### src/rtl/ft_cmd_decoder.sv
// Host command decoder: parses fixed-length write/read packets from the RX FIFO,
// issues single-cycle register-bus accesses and pushes one reply byte per command.
module ft_cmd_decoder #(
    parameter int unsigned TIMEOUT = 50000
) (
    input  logic       clk,
    input  logic       rst_n,
    input  logic [7:0] rx_rdata,
    input  logic       rx_rempty,
    output logic       rx_rinc,
    output logic [7:0] tx_wdata,
    output logic       tx_winc,
    input  logic       tx_wfull,
    output logic [7:0] reg_addr,
    output logic [7:0] reg_wdata,
    output logic       reg_we,
    output logic       reg_re,
    input  logic [7:0] reg_rdata,
    output logic       busy,
    output logic       proto_err
);
    localparam int unsigned CNT_W = $clog2(TIMEOUT + 1);
    localparam logic [7:0] OP_WR   = 8'h57;
    localparam logic [7:0] OP_RD   = 8'h52;
    localparam logic [7:0] RPL_ACK = 8'h4B;
    localparam logic [7:0] RPL_ERR = 8'hEE;
    localparam logic [CNT_W-1:0] CNT_LAST = CNT_W'(TIMEOUT - 1);
    localparam logic [CNT_W-1:0] CNT_MAX  = '1;

    typedef enum logic [2:0] {
        IDLE,
        GET_ADDR,
        GET_DATA,
        EXEC_WR,
        EXEC_RD,
        RD_WAIT,
        SEND
    } state_t;

    state_t           state, state_n;
    logic             is_rd, is_rd_n;
    logic [7:0]       addr_n, wdata_n, reply_n;
    logic [CNT_W-1:0] cnt, cnt_n;

    // State, captured fields and strobes; tx_wdata doubles as the reply register
    always_ff @(posedge clk or negedge rst_n) begin
        if (!rst_n) begin
            state     <= IDLE;
            is_rd     <= 1'b0;
            reg_addr  <= 8'h00;
            reg_wdata <= 8'h00;
            tx_wdata  <= 8'h00;
            cnt       <= '0;
            reg_we    <= 1'b0;
            reg_re    <= 1'b0;
            busy      <= 1'b0;
        end else begin
            state     <= state_n;
            is_rd     <= is_rd_n;
            reg_addr  <= addr_n;
            reg_wdata <= wdata_n;
            tx_wdata  <= reply_n;
            cnt       <= cnt_n;
            reg_we    <= (state_n == EXEC_WR);
            reg_re    <= (state_n == EXEC_RD);
            busy      <= (state_n != IDLE);
        end
    end

    // Next state, FIFO handshakes and capture; pops happen in the cycle they are decided
    always_comb begin
        state_n   = state;
        is_rd_n   = is_rd;
        addr_n    = reg_addr;
        wdata_n   = reg_wdata;
        reply_n   = tx_wdata;
        cnt_n     = cnt;
        rx_rinc   = 1'b0;
        tx_winc   = 1'b0;
        proto_err = 1'b0;
        case (state)
            IDLE: begin
                cnt_n = '0;
                if (!rx_rempty) begin
                    rx_rinc = 1'b1;
                    if (rx_rdata == OP_WR || rx_rdata == OP_RD) begin
                        is_rd_n = (rx_rdata == OP_RD);
                        state_n = GET_ADDR;
                    end else begin
                        reply_n   = RPL_ERR;
                        proto_err = 1'b1;
                        state_n   = SEND;
                    end
                end
            end
            GET_ADDR, GET_DATA: begin
                if (!rx_rempty) begin
                    rx_rinc = 1'b1;
                    cnt_n   = '0;
                    if (state == GET_ADDR) begin
                        addr_n  = rx_rdata;
                        state_n = is_rd ? EXEC_RD : GET_DATA;
                    end else begin
                        wdata_n = rx_rdata;
                        state_n = EXEC_WR;
                    end
                end else if (cnt >= CNT_LAST) begin
                    // Host stalled mid-packet: drop it silently apart from the error pulse
                    proto_err = 1'b1;
                    state_n   = IDLE;
                end else if (cnt != CNT_MAX) begin
                    cnt_n = cnt + CNT_W'(1);
                end
            end
            EXEC_WR: begin
                reply_n = RPL_ACK;
                state_n = SEND;
            end
            EXEC_RD: state_n = RD_WAIT;
            RD_WAIT: begin
                reply_n = reg_rdata;
                state_n = SEND;
            end
            SEND: begin
                if (!tx_wfull) begin
                    tx_winc = 1'b1;
                    state_n = IDLE;
                end
            end
            default: state_n = IDLE;
        endcase
    end
endmodule

### config.mk
export PLATFORM = asap7
export DESIGN_NAME = ft_cmd_decoder
export DESIGN_NICKNAME = d
export VERILOG_FILES = /design/src/rtl/ft_cmd_decoder.sv
export SDC_FILE = /design/constraint.sdc
export NUM_CORES = 1
export LEC_CHECK = 0
export ABC_AREA = 1
export BUFFER_PORTS_ARGS = -buffer_cell BUFx2_ASAP7_75t_R
export CAP_MARGIN = 20
export CORE_ASPECT_RATIO = 1.4
export CORE_MARGIN = 1
export CORE_UTILIZATION = 45
export CORNER = TC
export CTS_BUF_LIST = BUFx4_ASAP7_75t_R
export CTS_CLUSTER_SIZE = 20
export DETAILED_ROUTE_END_ITERATION = 10
export PLACE_DENSITY = 0.72
export SLEW_MARGIN = 30
export SYNTH_ARGS = -nofsm -noshare
export SYNTH_HDL_FRONTEND = slang
export SYNTH_SLANG_ARGS = --single-unit
### constraint.sdc
# times in ps, capacitances in fF
create_clock -name clk -period 840 [get_ports clk]
set_clock_uncertainty 20 [all_clocks]
set_input_delay 168 -clock clk [delete_from_list [all_inputs] [get_ports clk]]
set_output_delay 168 -clock clk [all_outputs]
set_load 2 [all_outputs]
==> results of run 1 <==
final cells by class:
type | instances | area (um^2)
clock buffer | 6 | 0.6124
clock inverter | 2 | 0.1166
fill | 510 | 36.76
inverter | 67 | 3.076
multi-input combinational | 176 | 17.73
sequential | 47 | 17.82
tap | 80 | 2.333
tie | 47 | 2.056
timing repair buffer | 51 | 4.068
worst reg2reg max path, delay by kind of cell, from the launching register on:
kind	cells	stage delay [ps]
simple gates	4	148
flops	1	88
buf+inv	2	67
compound gates	2	116
registers in the layout, summed over array words and instances (netlist names):
register / cells
cnt: 16
reg_addr: 8
reg_wdata: 8
tx_wdata: 8
state: 3
busy: 1
is_rd: 1
reg_re: 1
reg_we: 1
cells in the mapped netlist:
| cell type | n | area [um^2] |
|---|---|---|
| AND3x1 | 12 | 1.050 |
| NOR2x2 | 4 | 0.5832 |
| NOR3x1 | 3 | 0.4811 |
| AND2x2 | 11 | 0.9623 |
| OR4x2 | 1 | 0.1166 |
| OA22x2 | 3 | 0.4374 |
| INVx2 | 1 | 0.05832 |
| INVx3 | 1 | 0.07290 |
| BUFx6f | 2 | 0.2916 |
| NAND3x1 | 6 | 0.9623 |
| NAND2x1 | 32 | 2.799 |
| AO22x1 | 1 | 0.1312 |
| TIEHIx1 | 1 | 0.04374 |
| OA21x2 | 7 | 0.7144 |
| OAI21x1 | 12 | 1.400 |
| XNOR2x2 | 2 | 0.3208 |
| AOI21x1 | 9 | 1.050 |
| INVx1 | 64 | 2.799 |
| AND4x1 | 2 | 0.2041 |
| AO21x1 | 33 | 2.887 |
| NOR2x1 | 31 | 2.712 |
| AO21x2 | 1 | 0.1021 |
| XOR2x2 | 4 | 0.6415 |
| BUFx2 | 2 | 0.1458 |
| OR3x1 | 2 | 0.1750 |
| INVx8 | 1 | 0.1458 |
| DFFASRHQNx1 | 47 | 17.82 |
cells by family (layout without fill, tap and decap cells):
group,Yosys count,count (layout),share of synthesized area [%]
AO/OA/AOI/OAI,66,66,17.19
buffers and inverters,71,126,8.986
other,1,47,0.1119
flip-flops,47,47,45.56
AND/OR/NAND/NOR,104,104,25.69
XOR/XNOR,6,6,2.461
worst max path at each step:
stage	depth (start not counted)	end	slack, ps	start
floorplan	5	proto_err	376	rx_rempty
finish	7	proto_err	262	state[1]
global route	7	proto_err	242	state[1]
CTS	7	proto_err	258	state[1]
global placement	6	proto_err	282	rx_rempty
detailed placement	6	proto_err	278	rx_rempty
metrics by stage:
stage	cells	instance area (um^2)	hold slack, ps
2_1_floorplan	341	41.12	38.49
3_3_place_gp	466	46.58	40.48
3_5_place_dp	466	46.58	40.71
4_1_cts	474	47.31	39.80
5_1_grt	476	47.81	40.66
6_report	476	47.81	39.58
power by group:
part / switching (W) / internal (W) / leakage, nW
clock network: 0.0000204 / 0.0000135 / 0.819
logic: 0.0000811 / 0.0000546 / 23.3
registers: 0.0000106 / 0.0000810 / 7.57
per-layer routing:
| metal | wire (um) | track usage [%] |
|---|---|---|
| M5 | 29 | 2.370 |
| M4 | 46 | 2.335 |
| M3 | 378 | 16.23 |
| M7 | 0 | 0 |
| M6 | 0 | 0 |
| M2 | 231 | 12.98 |
==> metrics.cfg, run 1 <==
[synth]
syn_inst = 295
syn_area_um2 = 39.10
ys_ff_latch = 47
ys_warn_count = 1
synth_seq_area_share_pct = 45.56
avgSynthCellArea_um2 = 0.1326
synth_cell_types = 27

[critical_path]
r2r_end = cnt[7]
critPathLaunchType = flop
worstPathRequired_ps = 652
path_delay_family = simple AND/OR/NAND/NOR gates
crit_arrival_ps = 390
critPathKind = flop to output pin
cp.buffers_inverters = 2
slowest_delay_ps = 88
crit_path_end_kind = output pin
cp_cell_sequence = NOR2x2, NOR2x2, AND3x1, OAI21x1, INVx1, AO21x1, BUFx2
r2r_slack_ps = 387
reg2reg_from = state[1]
r2r_cells = 8
cp_slowest_cell = DFFASRHQNx1
crit_path_frequent_cell = NOR2x2
cp_max_fo = 10

[sta]
finalCritPeriodShare_pct = 68.80
rsz0062_at_grt = false
setup_viol = 0
setup_tns_ps = 0
slew_viol_final = 0
maxSlewHeadroom_pct = 54.64
worstMarginPinSlew_ps = 145.1
fmax_mhz = 1730
min_period_ps = 577.9
setup_ws_ps = 262.1
hold_violations = 0

[die]
initial_core_util_pct = 46.24
die_area_um2 = 128.7
dieHeight_um = 13.03
io_pins = 50
num_rows = 40
core_um2 = 84.56
die_x_um = 9.878

[power]
power.density_mw_per_mm2 = 5466
ir_drop_mv = 1.365
p_leak_nw = 31.72
p_total_w = 0.0002613

[clocking]
postCtsSetupRepairBufs = 0
clk_latency_ps = 57
clockBufferDepth = 2
root_buffer = BUFx4
clk_pin_slew_worst_paths_ps = 26
hold_buffers = 0
htreeDepth = 2
cts_tree = done
cts_resized = 0
numCtsBuffers = 5
cts_sinks = 47

[grt]
grt_pass1_wl_mm = 1.171
grt_pass1_vias = 2739
grt_max_degree = 48
grt_usage_pct = 7.004
grt_overflow_total = 0

[drt]
routed_wl_um = 685
ant_nets = 0
drt_pass1_iterations = 3
drc = 0
vias_per_cell = 5.548
wl_per_cell_um = 1.439
drt_iter0_drc = 26
vias = 2641

[layout]
final_util_pct = 56.53
final_common_cell = INVx1
diodes = 0
drive_gt1_share_pct = 23.99
layout_common_cells = 64 x INVx1, 49 x BUFx2, 47 x DFFASRHQNx1, 47 x TIEHIx1, 33 x AO21x1
nNetsFinal = 415
syn2layout_area_growth_pct = 22.26

[placement]
gp_congestion = 0.5528
place_ws_ps = 278.4
dp_hpwl_um = 542.3
numPortBuffers = 49

[hold_path]
worstHoldEndpoint = cnt[15]
hold_depth = 1
worstHoldStart = cnt[15]
hold_class = flop to flop

[outcome]
status = complete, no violations

[flow_run]
maxCapViolations = 0

Power figures use the tool's default switching activity.
==> run 2, diff against run 1 <==
--- a/config.mk
+++ b/config.mk
@@ -15,7 +15,7 @@
 export CTS_BUF_LIST = BUFx4_ASAP7_75t_R
 export CTS_CLUSTER_SIZE = 20
 export DETAILED_ROUTE_END_ITERATION = 10
-export PLACE_DENSITY = 0.72
+export PLACE_DENSITY = 0.75
 export SLEW_MARGIN = 30
 export SYNTH_ARGS = -nofsm -noshare
 export SYNTH_HDL_FRONTEND = slang
==> constraint.sdc (replaced) <==
# times in ps, capacitances in fF
create_clock -name clk -period 530 [get_ports clk]
set_clock_uncertainty 20 [all_clocks]
set_input_delay 106 -clock clk [delete_from_list [all_inputs] [get_ports clk]]
set_output_delay 106 -clock clk [all_outputs]
set_load 2 [all_outputs]
==> run 2 against run 1 <==
Against the previous run:
- final area is 0.18% higher
- utilization rose by 0.10 points
- non-clock buffer count up 1
- flip-flop and latch count is the same
- cell count grew 0.21%
- sequential share of layout area fell by 0.068 points
- first-iteration DRC count up 38%
- critical path depth unchanged
- highest routed layer unchanged
==> metrics.cfg, run 2 (synthesis results as in run 1) <==
[sta]
maxSlewHeadroom_pct = 56.17
setup_viol = 0
fin_hold_ws_ps = 21.33
fmax_mhz = 2043
hold_violations = 0
finalCritPeriodShare_pct = 92.38
slew_viol_final = 0
min_period_ps = 489.6
rsz0062_at_grt = false
setup_tns_ps = 0
worstMarginPinSlew_ps = 140.3

[drt]
vias = 2690
ant_nets = 0
drt_pass1_iterations = 3
vias_per_cell = 5.639
drc = 0
drt_iter0_drc = 36
wl_per_cell_um = 1.468
routed_wl_um = 700

[critical_path]
crit_path_end_kind = output pin
r2r_cells = 8
critPathLaunchType = flop
r2r_end = cnt[7]
r2r_slack_ps = 110
crit_arrival_ps = 364
worstPathRequired_ps = 404
critPathKind = flop to output pin
reg2reg_from = state[1]
cp_max_fo = 7
startpoint = state[1]

[clocking]
cts_sinks = 47
hold_buffers = 0
cts_resized = 0
cts_tree = done
clk_pin_slew_worst_paths_ps = 25
postCtsSetupRepairBufs = 0
numCtsBuffers = 5
htreeDepth = 2
root_buffer = BUFx4
clk_latency_ps = 58
clockBufferDepth = 2

[grt]
grt_max_degree = 48
grt_overflow_total = 0
grt_use_m3_pct = 15.99
grt_usage_pct = 7.061
grtUsagem2_pct = 12.74
grt_pass1_vias = 2689
busiest_layer = M3
grt_pass1_wl_mm = 1.171
grt_use_m4_pct = 2.682

[power]
ir_drop_mv = 2.584
p_leak_nw = 31.87
power.density_mw_per_mm2 = 8662

[flow_run]
maxCapViolations = 0

[placement]
gp_congestion = 0.5277
dp_hpwl_um = 573.3
numPortBuffers = 49

[outcome]
status = complete, no violations

[layout]
regArea_um2 = 17.82
largest_reg_flops = 16
multi_input_area_um2 = 17.73
diodes = 0
syn2layout_area_growth_pct = 22.48
layout_common_cells = 64 x INVx1, 49 x BUFx2, 47 x DFFASRHQNx1, 47 x TIEHIx1, 33 x AO21x1
nNetsFinal = 416
regMostFlops = cnt
drive_gt1_share_pct = 24.18
final_common_cell = INVx1
fillers = 472

[die]
initial_core_util_pct = 46.24
dieHeight_um = 13.03
die_area_um2 = 128.7
io_pins = 50
core_um2 = 84.56
num_rows = 40
die_x_um = 9.878

[hold_path]
hold_class = primary input to async pin

==> run 2: changes by cell type in the layout (fill, tap and decap cells not counted), sizes merged <==
| cell | delta |
|---|---|
| BUF | +1 |
==> run 2: final cells by class <==
type	instances	share of cell area [%]
clock buffers	6	1.279
flip-flops and latches	47	37.20
inverters	67	6.423
tie cells	47	4.292
clock inverters	2	0.2435
multi-input cells	176	37.02
repair buffers	52	8.676
well taps	80	4.871
==> run 2: where the power goes <==
part	leakage, nW	total, W	internal, W	switching, W
combinational	23.5	0.000216	0.0000873	0.000129
sequential	7.57	0.000145	0.000128	0.0000164
clock	0.819	0.0000541	0.0000215	0.0000326
==> run 2: worst max-delay path: stages, from the launching register on <==
cell and delay [ps]:
DFFASRHQNx1 87, NOR2x2 27, NOR2x2 25, AND3x1 68
OAI21x1 41, INVx1 16, AO21x1 19, BUFx2 22
==> run 2: stage by stage <==
step           utilization [%]  instance area [um^2]  power [W]  worst slack [ps]  std cells
6_report                 56.64                 47.90  0.0004149             40.41        477
5_1_grt                  56.64                 47.90  0.0004333             25.39        477
4_1_cts                  56.05                 47.40  0.0004172             38.33        475
3_5_place_dp             55.19                 46.67  0.0003640             104.8        467
3_3_place_gp             55.19                 46.67  0.0003613             111.7        467
2_1_floorplan                -                 41.12  0.0003173             163.1        341
==> run 2: per-layer routing <==
| layer | wire length [um] | part of all wire, % | vias to the layer above |
|---|---|---|---|
| M7 | 0 | 0 | - |
| M6 | 0 | 0 | 0 |
| M2 | 225 | 32 | 1469 |
| M5 | 37 | 5.3 | 0 |
| M4 | 54 | 7.7 | 34 |
| M3 | 382 | 55 | 121 |
| M1 | - | - | 1066 |
==> run 2: worst max-delay path by stage <==
stage	to	slack (ps)	depth (start not counted)
after floorplan	proto_err	163	7
after global placement	proto_err	112	7
after detailed placement	proto_err	105	7
after CTS	proto_err	38	7
after global routing	proto_err	25	7
final	proto_err	40	7
==> run 3, diff against run 2 <==
--- a/config.mk
+++ b/config.mk
@@ -12,7 +12,7 @@
 export CORE_MARGIN = 1
 export CORE_UTILIZATION = 45
 export CORNER = TC
-export CTS_BUF_LIST = BUFx4_ASAP7_75t_R
+export CTS_BUF_LIST = BUFx8_ASAP7_75t_R
 export CTS_CLUSTER_SIZE = 20
 export DETAILED_ROUTE_END_ITERATION = 10
 export PLACE_DENSITY = 0.75
==> constraint.sdc (replaced) <==
# times in ps, capacitances in fF
create_clock -name clk -period 530 [get_ports clk]
set_clock_uncertainty 20 [all_clocks]
set_input_delay 26.5 -clock clk [delete_from_list [all_inputs] [get_ports clk]]
set_output_delay 26.5 -clock clk [all_outputs]
set_load 2 [all_outputs]
==> run 3 against run 2 <==
Against the previous run:
- flip-flop and latch count did not move
- global-route usage grew 0.20 points
- clock-buffer cell count is the same
- sequential share of layout area is 1.5 points lower
- first-iteration DRC count shrank 11%
- largest cell class unchanged
==> metrics.cfg, run 3 (synthesis results as in run 1) <==
[grt]
grt_use_m4_pct = 2.619
grt_pass1_vias = 2765
grt_use_m3_pct = 16.28
grt_pass1_wl_mm = 1.200
grt_usage_pct = 7.264
busiest_layer = M3
grt_max_degree = 48
grt_overflow_total = 0
grtUsagem2_pct = 13.25

[critical_path]
r2r_cells = 8
cp_cell_sequence = NOR2x2, NOR2x2, AND3x1, INVx8, OAI21x1, INVx3, AO21x2, NOR2x2
slowest_delay_ps = 86
reg2reg_from = state[1]
critPathKind = flop to flop
worstPathRequired_ps = 542
cp_slowest_cell = AND3x1
startpoint = state[1]
crit_path_frequent_cell = NOR2x2
crit_arrival_ps = 454
cp_max_fo = 15
critPathLaunchType = flop
crit_path_end_kind = flop

[layout]
nNetsFinal = 439
regMostFlops = cnt
final_util_pct = 58.95
layout_common_cells = 73 x BUFx2, 64 x INVx1, 47 x DFFASRHQNx1, 47 x TIEHIx1, 33 x AO21x1
final_common_cell = BUFx2
stdcell_count = 499
largest_reg_flops = 16
drive_gt1_share_pct = 28.16
diodes = 0
syn2layout_area_growth_pct = 27.48

[sta]
rsz0062_at_grt = false
finalCritPeriodShare_pct = 83.49
slew_viol_final = 0
setup_viol = 0
min_period_ps = 442.5
setup_tns_ps = 0
fmax_mhz = 2260
maxSlewHeadroom_pct = 56.64
hold_violations = 0
worstMarginPinSlew_ps = 138.8

[power]
p_leak_nw = 33.87
clkPwrFrac_pct = 16.5
ir_drop_mv = 2.133
intPower_w = 0.0002566
power_frac_seq_pct = 33.5
power_frac_comb_pct = 50.1
power.density_mw_per_mm2 = 8731
sw_frac_of_total_pct = 41.03
p_total_w = 0.0004352
p_sw_w = 0.0001786

[die]
die_x_um = 9.878
io_pins = 50
dieHeight_um = 13.03
num_rows = 40
initial_core_util_pct = 46.24
die_area_um2 = 128.7
core_um2 = 84.56

[clocking]
numCtsBuffers = 5
clk_latency_ps = 49
postCtsSetupRepairBufs = 0
clk_pin_slew_worst_paths_ps = 18
cts_resized = 0
root_buffer = BUFx8
cts_sinks = 47
clockBufferDepth = 2
htreeDepth = 2
cts_tree = done
hold_buffers = 22

[drt]
wl_m2_um = 231
ant_nets = 0
drt_pass1_iterations = 3
wl_per_cell_um = 1.423
m3_length_um = 381
drt_iter0_drc = 32
vias = 2755
dr_wl_m4_um = 60
vias_per_cell = 5.521
routed_wl_um = 710
drc = 0

[hold_path]
hold_class = primary input to flop
worstHoldStart = rx_rdata[2]
hold_depth = 4

[placement]
numPortBuffers = 49
dp_hpwl_um = 559.7
placed_cells = 466
gp_congestion = 0.5467

[outcome]
status = complete, no violations

[flow_run]
maxCapViolations = 0

run 3: path summary, 6_finish.rpt:
check | to | slack (ps)
setup reg to reg | cnt[7] | 87
max in group asynchronous | busy | 422
setup / recovery | cnt[7] | 87
hold / removal | reg_addr[2] | 3
min in group asynchronous | cnt[3] | 9
hold reg to reg | cnt[15] | 43
run 3: critical path, delay by kind of cell, from the launching register on:
| family | cells | cell delay (ps) |
|---|---|---|
| and+or+nand+nor | 4 | 148 |
| AOI/OAI and AO/OA | 2 | 109 |
| DFF | 1 | 85 |
| buffers and inverters | 2 | 60 |
run 3: area by class of cell:
class	instances	area (um^2)
tie	47	2.056
clock inverter	1	0.05832
tap	80	2.333
inverter	67	3.076
clock buffer	6	1.050
sequential	47	17.82
fill	470	34.72
timing repair buffer	75	5.730
multi-input combinational	176	17.73
run 3: stage by stage:
stage | setup slack (ps) | hold WS (ps) | instance area [um^2]
final | 87.48 | 3.381 | 49.85
after global routing | 71.13 | 4.625 | 49.85
after CTS | 88.99 | 3.078 | 49.30
after detailed placement | 91.86 | 32.22 | 46.58
after global placement | 99.57 | 32.08 | 46.58
after floorplan | 199.1 | -14.66 | 41.12
run 3: metal layers:
| metal | up-vias | share of wire (%) |
|---|---|---|
| M7 | - | 0 |
| M3 | 125 | 54 |
| M5 | 0 | 5.1 |
| M1 | 1111 | - |
| M4 | 33 | 8.5 |
| M6 | 0 | 0 |
| M2 | 1486 | 33 |
run 3: power by group through the flow:
stage | Sequential [W] | Clock (W) | Combinational (W)
6_report | 0.000146 | 0.0000717 | 0.000218
5_1_grt | 0.000147 | 0.0000758 | 0.000230
2_1_floorplan | 0.000146 | 0 | 0.000171
4_1_cts | 0.000146 | 0.0000729 | 0.000218
3_5_place_dp | 0.000148 | 0 | 0.000215
3_3_place_gp | 0.000147 | 0 | 0.000213
